## src/rtl/pwr_rail_seq_pkg.sv

```systemverilog
// Shared types for the rail sequencer: FSM state encoding, default rail count
// and the index-width helper.
package pwr_seq_pkg;

  typedef enum logic [1:0] {
    IDLE    = 2'd0,
    RAMP_UP = 2'd1,
    RAMP_DN = 2'd2
  } state_e;

  localparam int NUM_RAILS_DEF = 6;

  // Keeps a one-rail build at a 1-bit index instead of a zero-width bus.
  function automatic int idx_w(input int n);
    return (n > 1) ? $clog2(n) : 1;
  endfunction

endpackage

```

## src/rtl/pwr_rail_seq_rr_pick.sv

```systemverilog
// Combinational round-robin first-one finder: grants the first pending
// index strictly after ptr_i, wrapping from N-1 to 0.
module rr_pick
  import pwr_seq_pkg::*;
#(
  parameter int N     = NUM_RAILS_DEF,
  parameter int IDX_W = idx_w(N)
) (
  input  logic [N-1:0]     pend_i,
  input  logic [IDX_W-1:0] ptr_i,
  output logic [IDX_W-1:0] gnt_o,
  output logic             vld_o
);

  logic [IDX_W-1:0] cand;

  // Scan farthest-first so the nearest pending index is the last one written.
  always_comb begin
    gnt_o = '0;
    vld_o = 1'b0;
    cand  = '0;
    for (int k = N; k >= 1; k--) begin
      cand = IDX_W'((int'(ptr_i) + k) % N);
      if (pend_i[cand]) begin
        gnt_o = cand;
        vld_o = 1'b1;
      end
    end
  end

endmodule

```

## src/rtl/pwr_rail_seq.sv

```systemverilog
// Power-rail sequencer: ramps one rail at a time (up or down) over ramp_len+1
// clocks, serving pending rails round-robin. All outputs are registered.
module pwr_rail_seq
  import pwr_seq_pkg::*;
#(
  parameter int NUM_RAILS = NUM_RAILS_DEF,
  parameter int CNT_W     = 8,
  parameter int IDX_W     = idx_w(NUM_RAILS)
) (
  input  logic                 clk,
  input  logic                 rst,
  input  logic                 seq_en,
  input  logic [NUM_RAILS-1:0] rail_req,
  input  logic [CNT_W-1:0]     ramp_len,
  output logic [NUM_RAILS-1:0] rail_en,
  output logic [NUM_RAILS-1:0] rail_good,
  output logic                 busy,
  output logic [IDX_W-1:0]     active_rail
);

  state_e               state_q;
  logic [CNT_W-1:0]     cnt_q;
  logic [IDX_W-1:0]     ptr_q;
  logic [IDX_W-1:0]     idx_q;
  logic [NUM_RAILS-1:0] en_q;
  logic [NUM_RAILS-1:0] good_q;
  logic                 busy_q;

  logic [NUM_RAILS-1:0] pending;
  logic [IDX_W-1:0]     gnt;
  logic                 gnt_vld;

  assign pending = rail_req ^ good_q;

  rr_pick #(
    .N     (NUM_RAILS),
    .IDX_W (IDX_W)
  ) u_rr_pick (
    .pend_i (pending),
    .ptr_i  (ptr_q),
    .gnt_o  (gnt),
    .vld_o  (gnt_vld)
  );

  always_ff @(posedge clk or posedge rst) begin
    if (rst) begin
      state_q <= IDLE;
      cnt_q   <= '0;
      ptr_q   <= IDX_W'(NUM_RAILS - 1);
      idx_q   <= '0;
      en_q    <= '0;
      good_q  <= '0;
      busy_q  <= 1'b0;
    end else begin
      case (state_q)
        IDLE: begin
          if (seq_en && gnt_vld) begin
            ptr_q  <= gnt;
            idx_q  <= gnt;
            cnt_q  <= ramp_len;
            busy_q <= 1'b1;
            if (rail_req[gnt]) begin
              en_q[gnt] <= 1'b1;
              state_q   <= RAMP_UP;
            end else begin
              // Power-good drops first so the PMU never sees a dying rail as good.
              good_q[gnt] <= 1'b0;
              state_q     <= RAMP_DN;
            end
          end
        end
        RAMP_UP: begin
          if (cnt_q != '0) begin
            cnt_q <= cnt_q - CNT_W'(1);
          end else begin
            good_q[idx_q] <= 1'b1;
            busy_q        <= 1'b0;
            state_q       <= IDLE;
          end
        end
        RAMP_DN: begin
          if (cnt_q != '0) begin
            cnt_q <= cnt_q - CNT_W'(1);
          end else begin
            en_q[idx_q] <= 1'b0;
            busy_q      <= 1'b0;
            state_q     <= IDLE;
          end
        end
        default: begin
          state_q <= IDLE;
          busy_q  <= 1'b0;
        end
      endcase
    end
  end

  assign rail_en     = en_q;
  assign rail_good   = good_q;
  assign busy        = busy_q;
  assign active_rail = idx_q;

endmodule

```

## config.mk

```make
export PLATFORM = ihp-sg13g2
export DESIGN_NAME = pwr_rail_seq
export DESIGN_NICKNAME = d
export VERILOG_FILES = /design/src/rtl/pwr_rail_seq_pkg.sv /design/src/rtl/pwr_rail_seq_rr_pick.sv /design/src/rtl/pwr_rail_seq.sv
export SDC_FILE = /design/constraint.sdc
export NUM_CORES = 1
export LEC_CHECK = 0
export BUFFER_PORTS_ARGS = -buffer_cell sg13g2_buf_2
export CAP_MARGIN = 20
export CORE_MARGIN = 24
export CORE_UTILIZATION = 30
export CTS_CLUSTER_SIZE = 4
export DETAILED_ROUTE_END_ITERATION = 8
export PLACE_DENSITY = 0.48
export SYNTH_ARGS = -nofsm -noshare
export SYNTH_HDL_FRONTEND = slang
export SYNTH_SLANG_ARGS = --single-unit
```

## constraint.sdc

```tcl
create_clock -name clk -period 1.7 [get_ports clk]
set_input_delay 0 -clock clk [delete_from_list [all_inputs] [get_ports clk]]
set_output_delay 0 -clock clk [all_outputs]
set_load 0.005 [all_outputs]
```

==> run_results.csv, run 1 <==
group,metric,value,unit
sta,setup_ws,-165,ps
global_route,grt_max_degree,9,
worst_setup_path,critical_path.startpoint,"rail_good[4]$_DFFE_PP0P_",
global_route,grt_busiest_layer,"Metal2",
placed_design,detailedPlace.worstSlack,-293,ps
cells_and_area,final_common_cell,"buf_1",
floorplanning,dieWidth,167,um
worst_setup_path,r2r_slack,-160,ps
clock_tree,clock_sinks,28,
drt,via_per_inst,6.07,
sta,period_share,110,%
worst_setup_path,critPathSlowestCell,"mux2_2",
clock_tree,h-tree-depth,2,
global_route,metal2_usage,14.8,%
cells_and_area,syn_to_final_growth,40.5,%
power_and_ir_drop,power.leakage,487,nW
clock_tree,cts_tree,"done",
global_route,overflow,0,
placed_design,portBuffers,32,
sta,slew_headroom,90.1,%
logic_synthesis,synthesis.nets,321,
global_route,grt_pass1_vias,2960,
power_and_ir_drop,power.density,867,nW/um^2
clock_tree,path_clk_slew,50,ps
sta,maxClockFrequency,536,MHz
worst_setup_path,worstPathRequired,1780,ps
clock_tree,ctsHoldBuffers,0,
worst_setup_path,start_kind,"register",
sta,worstMarginPinSlew,248,ps
floorplanning,initial_utilization,31.6,%
sta,finalSetupViolations,25,
drt,dr.pass1.iters,4,
hold_path,hold_class,"in -> reg",
global_route,antenna_found_initial,0,
worst_setup_path,worstPathArrival,1940,ps
floorplanning,dieArea,28000,um^2
drt,dr.first_iter.drc_count,188,
global_route,grt_first_pass_wirelength,19100,um
sta,hold_viol,0,
cells_and_area,final_util,44.4,%
logic_synthesis,postSynthCellCount,304,
power_and_ir_drop,ir_drop,0.00867,V
drt,wl,12400,um
worst_setup_path,r2r_end,"rail_en[1]$_DFFE_PP0P_",
job,maxCapViolCount,0,
cells_and_area,layout-drive-gt1-share,26.0,%
cells_and_area,stdcell_area,6000,um^2
clock_tree,cts_root_buffer,"buf_4",
worst_setup_path,crit_buf_inv,2,
worst_setup_path,crit_path_max_fanout,7,
placed_design,placed_area,5350,um^2
floorplanning,rows,30,
worst_setup_path,rr_worst_depth,11,
drt,ant_nets,0,
global_route,grt_use_total,5.76,%
worst_setup_path,r2r_start,"rail_good[4]$_DFFE_PP0P_",
power_and_ir_drop,fin_total_pwr,5.20,mW
global_route,grt_use_metal4,0.222,%
sta,drv_slew,0,
sta,clock_skew,3.61,ps
cells_and_area,final_nets,506,
cells_and_area,final_cell_mix,"120 x buf_1, 65 x buf_2, 25 x a22oi_1, 25 x o21ai_1, 23 x dfrbpq_1",
global_route,metal3_usage,8.67,%
worst_setup_path,critical_path.top_delay_family,"compound AO/OA/AOI/OAI gates",
logic_synthesis,syn_area_per_cell,14.0,um^2
floorplanning,core,13500,um^2
placed_design,placed_cells,442,
logic_synthesis,ys_seq_elements,28,
outcome,violations,"negative setup slack",
floorplanning,taps,0,
sta,drv_fanout,0,
logic_synthesis,yosysSeqAreaShare,32.1,%
floorplanning,io_pins,33,
worst_setup_path,cp-end-kind,"register",
drt,drc_errors,0,
worst_setup_path,endpoint,"rail_en[1]$_DFFE_PP0P_",
worst_setup_path,cpPeakStageDelay,230,ps
sta,rsz0062_at_grt,"yes",
worst_setup_path,worstSetupPathType,"reg -> reg",
sta,whs,8.57,ps
logic_synthesis,yosys.cell_types.count,32,
logic_synthesis,syn-cell-area,4270,um^2
sta,setup_tns,-2110,ps
cells_and_area,antenna_cells,0,
clock_tree,clk_latency,200,ps
outcome,outcome,"finished with violations",
logic_synthesis,synth_ff_type,"dfrbpq_1",
clock_tree,cts_buffer_depth,2,
sta,min_period,1860,ps
cells_and_area,finalNonFillerCells,489,
worst_setup_path,cp.depth,11,
clock_tree,cts_buffers,5,
placed_design,place_congestion,0.491,
logic_synthesis,yosys_warnings,1,
worst_setup_path,crit_chain,"xnor2_1 -> mux2_2 -> o21ai_1 -> a221oi_1 -> buf_1 -> nand3_1 -> nand4_1 -> buf_8 -> mux2_2 -> a221oi_1 -> a21oi_2",
drt,vias,2968,
drt,wire_per_inst,25.3,um
placed_design,dp_hpwl,9750,um
floorplanning,die_h,167,um
==> cells in the mapped netlist, drive strengths merged, types with 11 or more instances <==
cell type   n  area share, %
nor2       18            3.1
nand2      16            2.7
a21oi      27            5.7
nor2b      11            2.3
dfrbpq     28             32
a22oi      25            6.4
inv        18            2.3
buf        16            4.6
nand3      16            3.4
a21o       11            3.3
o21ai      25            5.3
mux2       13            5.8
and2       13            2.8
==> worst min-delay path by stage <==
stage                     slack, ps              endpoint  cells after the start        start
after CTS                       0.3  cnt_q[0]$_DFFE_PP0P_                      3  ramp_len[0]
after global routing             10  cnt_q[0]$_DFFE_PP0P_                      3  ramp_len[0]
after floorplan                 130  cnt_q[0]$_DFFE_PP0P_                      2  ramp_len[0]
after detailed placement        210  cnt_q[0]$_DFFE_PP0P_                      3  ramp_len[0]
after global placement          200  cnt_q[0]$_DFFE_PP0P_                      3  ramp_len[0]
final                             9  cnt_q[0]$_DFFE_PP0P_                      3  ramp_len[0]
==> state kept, by name, indices dropped and copies added (netlist names) <==
signal,flops
cnt_q,8
active_rail,2
ptr_q,3
busy,1
rail_en,6
rail_good,6
state_q,2
==> layer usage <==
metal	routed length [um]	part of all wire, %
Metal2	6820	55
Metal3	5060	41
Metal4	491	4.0
Metal5	0	0
==> worst register-to-register path: stages (launching register included) <==
cell and delay, ps:
dfrbpq_1 200, xnor2_1 190, mux2_2 180, o21ai_1 60, a221oi_1 190, buf_1 140, nand3_1 90, nand4_1 90
buf_8 100, mux2_2 230, a221oi_1 210, a21oi_2 90
==> power breakdown <==
part / internal (mW) / total, mW / switching [mW]
clock network: 0.122 / 0.271 / 0.148
registers: 1.26 / 1.39 / 0.133
logic: 1.77 / 3.54 / 1.77
total: 3.15 / 5.20 / 2.05
==> logic make-up (layout without fill, tap and decap cells) <==
| kind of cell | Yosys count | count (layout) | share of synthesized area, % |
|---|---|---|---|
| flops | 28 | 28 | 32.1 |
| mux | 15 | 15 | 7.61 |
| simple gates | 120 | 120 | 26.1 |
| compound gates | 96 | 96 | 23.4 |
| xor+xnor | 11 | 11 | 3.74 |
| buf+inv | 34 | 219 | 6.97 |
==> cell type report <==
cell class,count,area (um^2)
fillers,907,7500
multi-input cells,242,2750
repair buffers,194,1680
flip-flops and latches,28,1380
inverters,18,99.8
clock buffers,7,87.1
==> timing repair <==
item                                    4_1_cts  5_1_grt
pin swaps                                    26       36
setup buffers                                22       24
endpoints found under the setup margin       27       28
resized for setup                            22       36
Power figures use the tool's default switching activity.
==> run 2: changes to the inputs <==
Settings changed: BUFFER_PORTS_ARGS -buffer_cell sg13g2_buf_2 to not set, CORE_UTILIZATION 30 to 25, DONT_BUFFER_PORTS set to 1, PLACE_DENSITY 0.48 to 0.39.
==> run_results.csv, run 2 (synthesized netlist as in run 1, its figures left out) <==
group,metric,value,unit
worst_setup_path,r2r_slack,-200,ps
sta,hold_viol,0,
cells_and_area,fillers,1125,
drt,ant_nets,0,
worst_setup_path,cp-end-kind,"register",
drt,vias,2736,
outcome,outcome,"finished with violations",
power_and_ir_drop,switching_share,39.9,%
drt,wl,12400,um
drt,dr_wl_metal3,6100,um
drt,dr.first_iter.drc_count,133,
job,maxCapViolCount,0,
placed_design,place_congestion,0.468,
power_and_ir_drop,p_comb_share,66.3,%
power_and_ir_drop,power.density,908,nW/um^2
drt,wl_metal2,5880,um
power_and_ir_drop,ir_drop,0.00883,V
worst_setup_path,worstPathRequired,1790,ps
sta,finalSetupViolations,25,
global_route,grt_pass1_vias,2972,
drt,drc_errors,0,
sta,clock_skew,2.82,ps
clock_tree,path_clk_slew,60,ps
floorplanning,taps,0,
sta,worstMarginPinSlew,253,ps
sta,drv_fanout,0,
cells_and_area,final_cell_mix,"112 x buf_1, 25 x a22oi_1, 25 x o21ai_1",
floorplanning,core,16300,um^2
drt,highest_layer,"Metal5",
sta,min_period,1900,ps
power_and_ir_drop,p_sw,2.01,mW
clock_tree,cts_root_buffer,"buf_4",
placed_design,portBuffers,0,
outcome,violations,"negative setup slack",
drt,via_per_inst,6.16,
drt,dr.pass1.iters,4,
placed_design,dp_hpwl,10200,um
global_route,overflow,0,
cells_and_area,regMostFlops,"cnt_q",
floorplanning,rows,33,
drt,wl_metal4,390,um
sta,drv_slew,0,
sta,slew_headroom,89.9,%
cells_and_area,antenna_cells,0,
cells_and_area,final_common_cell,"buf_1",
cells_and_area,stdcell_area,5540,um^2
drt,wire_per_inst,27.9,um
global_route,grt_use_total,5.34,%
global_route,antenna_found_initial,0,
global_route,grt_max_degree,9,
power_and_ir_drop,seqPwrFrac,28.1,%
clock_tree,cts_tree,"done",
sta,maxClockFrequency,526,MHz
floorplanning,io_pins,33,
worst_setup_path,start_kind,"register",
power_and_ir_drop,clkPwrFrac,5.6,%
clock_tree,clk_latency,200,ps
hold_path,hold_class,"in -> reg",
clock_tree,clock_sinks,28,
placed_design,placed_area,5050,um^2
sta,setup_ws,-201,ps
global_route,grt_first_pass_wirelength,19300,um
power_and_ir_drop,power.leakage,689,nW
worst_setup_path,worstSetupPathType,"reg -> reg",
clock_tree,cts_buffers,5,
cells_and_area,multi_input_area,2690,um^2
sta,period_share,112,%
sta,rsz0062_at_grt,"yes",
floorplanning,initial_utilization,26.2,%
floorplanning,die_h,179,um
floorplanning,dieWidth,179,um
cells_and_area,layout-drive-gt1-share,16.2,%
cells_and_area,regArea,1380,um^2
sta,whs,29.6,ps
worst_setup_path,crit_path_max_fanout,7,
cells_and_area,largest_reg_flops,8,
clock_tree,h-tree-depth,2,
worst_setup_path,worstPathArrival,1990,ps
clock_tree,cts_buffer_depth,2,
power_and_ir_drop,internal-power,3.02,mW
floorplanning,dieArea,31900,um^2
cells_and_area,final_nets,461,
cells_and_area,syn_to_final_growth,29.7,%
run 2: per-layer routing:
metal,global-route usage (%),vias up
Metal3,9.59,49
Metal2,12.0,1272
Metal4,0,2
Metal5,0,-
Metal1,-,1413
run 2: worst paths after layout:
path,start,end,cells after the start
setup reg to reg,rail_good[3]$_DFFE_PP0P_,state_q[1]$_DFFE_PP0P_,12
min in group asynchronous,rst,ptr_q[0]$_DFFE_PP1P_,1
max in group asynchronous,rst,cnt_q[5]$_DFFE_PP0P_,2
setup / recovery,rail_good[3]$_DFFE_PP0P_,state_q[1]$_DFFE_PP0P_,12
hold reg to reg,cnt_q[3]$_DFFE_PP0P_,cnt_q[3]$_DFFE_PP0P_,2
hold / removal,ramp_len[2],cnt_q[2]$_DFFE_PP0P_,2
run 2: metrics by stage:
step	setup TNS (ps)	power, mW	worst slack [ps]	util [%]	std cells
after floorplan	0	3.22	2.05	-	304
after global placement	-5810	4.37	-348	31.0	412
after detailed placement	-5340	4.36	-311	31.0	412
after CTS	-3560	4.87	-197	33.2	434
after global routing	-6760	5.45	-333	34.0	444
final	-3230	5.03	-201	34.0	444
run 2: cell type report:
cell class,instances,share of cell area [%]
Clock buffer,7,1.57
Timing Repair Buffer,149,23.1
Sequential cell,28,24.9
Multi-Input combinational cell,242,48.6
Inverter,18,1.80
run 2: worst max-delay path, stage by stage, from the launching register on:
cell	delay [ps]
dfrbpq_2	190
xnor2_1	140
buf_1	100
mux2_2	140
a22oi_1	80
a221oi_1	80
buf_2	100
buf_1	70
o21ai_1	190
a221oi_1	170
nor4_2	180
mux2_2	220
a21o_1	130
run 2: repair_timing:
action                                  in CTS  in global routing
gates resized for setup                     19                 17
endpoints found under the setup margin      27                 28
setup buffers                                9                 12
hold endpoints to repair                     7                  0
hold buffers                                 7                  0
pin swaps                                   11                 23
cloned                                       0                  0
run 2: power groups by stage:
stage               registers, mW  logic (mW)  clock network (mW)
global route                 1.45        3.68               0.319
CTS                          1.42        3.16               0.293
detailed placement           1.43        2.93                   0
floorplan                    1.37        1.85                   0
global placement             1.43        2.95                   0
finish                       1.41        3.34               0.281
==> run 3: changes to the inputs <==
Settings changed: PLACE_DENSITY 0.39 to not set, PLACE_DENSITY_LB_ADDON set to 0.08.
==> run_results.csv, run 3 (synthesized netlist as in run 1, its figures left out) <==
group,metric,value,unit
sta,setup_ws,-228,ps
sta,whs,26.4,ps
clock_tree,clk_latency,210,ps
worst_setup_path,crit_path_max_fanout,7,
drt,dr.pass1.iters,4,
sta,finalSetupViolations,26,
clock_tree,path_clk_slew,60,ps
placed_design,portBuffers,0,
global_route,overflow,0,
drt,dr.first_iter.drc_count,175,
clock_tree,cts_buffers,5,
floorplanning,io_pins,33,
sta,rsz0062_at_grt,"yes",
global_route,grt_first_pass_wirelength,19100,um
power_and_ir_drop,power.leakage,685,nW
cells_and_area,antenna_cells,0,
floorplanning,die_h,179,um
job,maxCapViolCount,0,
clock_tree,cts_buffer_depth,2,
worst_setup_path,cp-end-kind,"register",
sta,min_period,1930,ps
power_and_ir_drop,ir_drop,0.00993,V
placed_design,placed_cells,419,
clock_tree,h-tree-depth,2,
drt,wl_metal2,6760,um
outcome,violations,"negative setup slack",
cells_and_area,syn_to_final_growth,32.3,%
power_and_ir_drop,fin_total_pwr,4.98,mW
floorplanning,taps,0,
clock_tree,clock_sinks,28,
drt,via_per_inst,6.06,
drt,ant_nets,0,
sta,maxClockFrequency,519,MHz
placed_design,place_congestion,0.475,
floorplanning,rows,33,
clock_tree,cts_root_buffer,"buf_4",
worst_setup_path,critPathSlowestCell,"nand4_1",
sta,hold_viol,0,
floorplanning,dieArea,31900,um^2
sta,drv_slew,0,
floorplanning,core,16300,um^2
sta,worstMarginPinSlew,267,ps
cells_and_area,final_common_cell,"buf_1",
global_route,grt_pass1_vias,2841,
global_route,antenna_found_initial,0,
sta,slew_headroom,89.4,%
cells_and_area,final_cell_mix,"123 x buf_1, 25 x a22oi_1, 25 x o21ai_1, 25 x buf_2, 22 x dfrbpq_1",
cells_and_area,regMostFlops,"cnt_q",
worst_setup_path,crit_buf_inv,3,
worst_setup_path,critical_path.top_delay_family,"compound AO/OA/AOI/OAI gates",
global_route,grt_max_degree,9,
worst_setup_path,start_kind,"register",
outcome,outcome,"finished with violations",
cells_and_area,finalNonFillerCells,456,
worst_setup_path,crit_chain,"xnor2_1 -> buf_1 -> a22oi_1 -> nand3_1 -> a221oi_1 -> buf_2 -> nand3b_1 -> nand4_1 -> buf_2 -> mux2_2 -> a221oi_1 -> a21oi_2",
cells_and_area,largest_reg_flops,8,
hold_path,hold_class,"in -> async",
drt,dr_wl_metal3,5430,um
power_and_ir_drop,power.density,882,nW/um^2
cells_and_area,layout-drive-gt1-share,16.0,%
sta,clock_skew,8.00,ps
cells_and_area,final_nets,472,
drt,vias,2763,
drt,wl_metal4,200,um
cells_and_area,final_util,34.7,%
worst_setup_path,worstPathRequired,1790,ps
drt,drc_errors,0,
floorplanning,dieWidth,179,um
clock_tree,cts_tree,"done",
sta,drv_fanout,0,
drt,wire_per_inst,27.2,um
worst_setup_path,worstPathArrival,2020,ps
worst_setup_path,cpPeakStageDelay,210,ps
global_route,grt_use_total,5.37,%
sta,period_share,113,%
worst_setup_path,worstSetupPathType,"reg -> reg",
placed_design,detailedPlace.worstSlack,-259,ps
drt,wl,12400,um
placed_design,dp_hpwl,9970,um
floorplanning,initial_utilization,26.2,%
==> run 3: worst paths after layout <==
kind	from	end	slack [ps]	depth (start not counted)
worst max-delay path	rail_good[1]$_DFFE_PP0P_	rail_en[5]$_DFFE_PP0P_	-230	12
worst min register to register	cnt_q[6]$_DFFE_PP0P_	cnt_q[6]$_DFFE_PP0P_	310	2
worst max register to register	rail_good[1]$_DFFE_PP0P_	rail_en[5]$_DFFE_PP0P_	-230	12
min in group clk	ramp_len[2]	cnt_q[2]$_DFFE_PP0P_	30	2
max in group asynchronous	rst	rail_good[2]$_DFFE_PP0P_	1090	3
worst min-delay path	rst	cnt_q[3]$_DFFE_PP0P_	30	1
==> run 3: power breakdown <==
| part | switching, mW | internal (mW) |
|---|---|---|
| combinational | 1.68 | 1.59 |
| sequential | 0.163 | 1.26 |
| clock | 0.160 | 0.129 |
| total | 2.00 | 2.98 |
==> run 3: worst register-to-register path: cells and delay by family (launching register included) <==
kind	cells	stage delay, ps
AO/OA/AOI/OAI	4	490
AND/OR/NAND/NOR	3	390
buffers and inverters	3	380
multiplexers	1	210
flip-flops	1	200
XOR/XNOR	1	150
==> run 3: stage by stage <==
step                TNS (ps)  cell area [um^2]
floorplan                  0              4270
global placement       -5650              5120
detailed placement     -5450              5120
CTS                    -3440              5540
global route           -7890              5650
finish                 -3840              5650
==> run 3: area by class of cell <==
cell class              instances  area, um^2
repair buffers                160        1370
multi-input cells             242        2700
inverters                      18        99.8
clock buffers                   8        94.3
fillers                      1109       10600
flip-flops and latches         28        1380
==> run 3: metal layers <==
metal   vias up  global-route usage (%)  share of wire [%]
Metal1     1440                       -                  -
Metal2     1274                    13.8                 55
Metal3       49                    8.34                 44
Metal4        0                       0                1.6
Metal5        -                       0                  0
==> run 3: timing repair <==
action                                  CTS  global route
endpoints found under the setup margin   27            28
resized for setup                        20            14
pin swaps                                30             9
hold buffers                              7             0
hold endpoints to repair                  7             0
setup buffers                            16             8
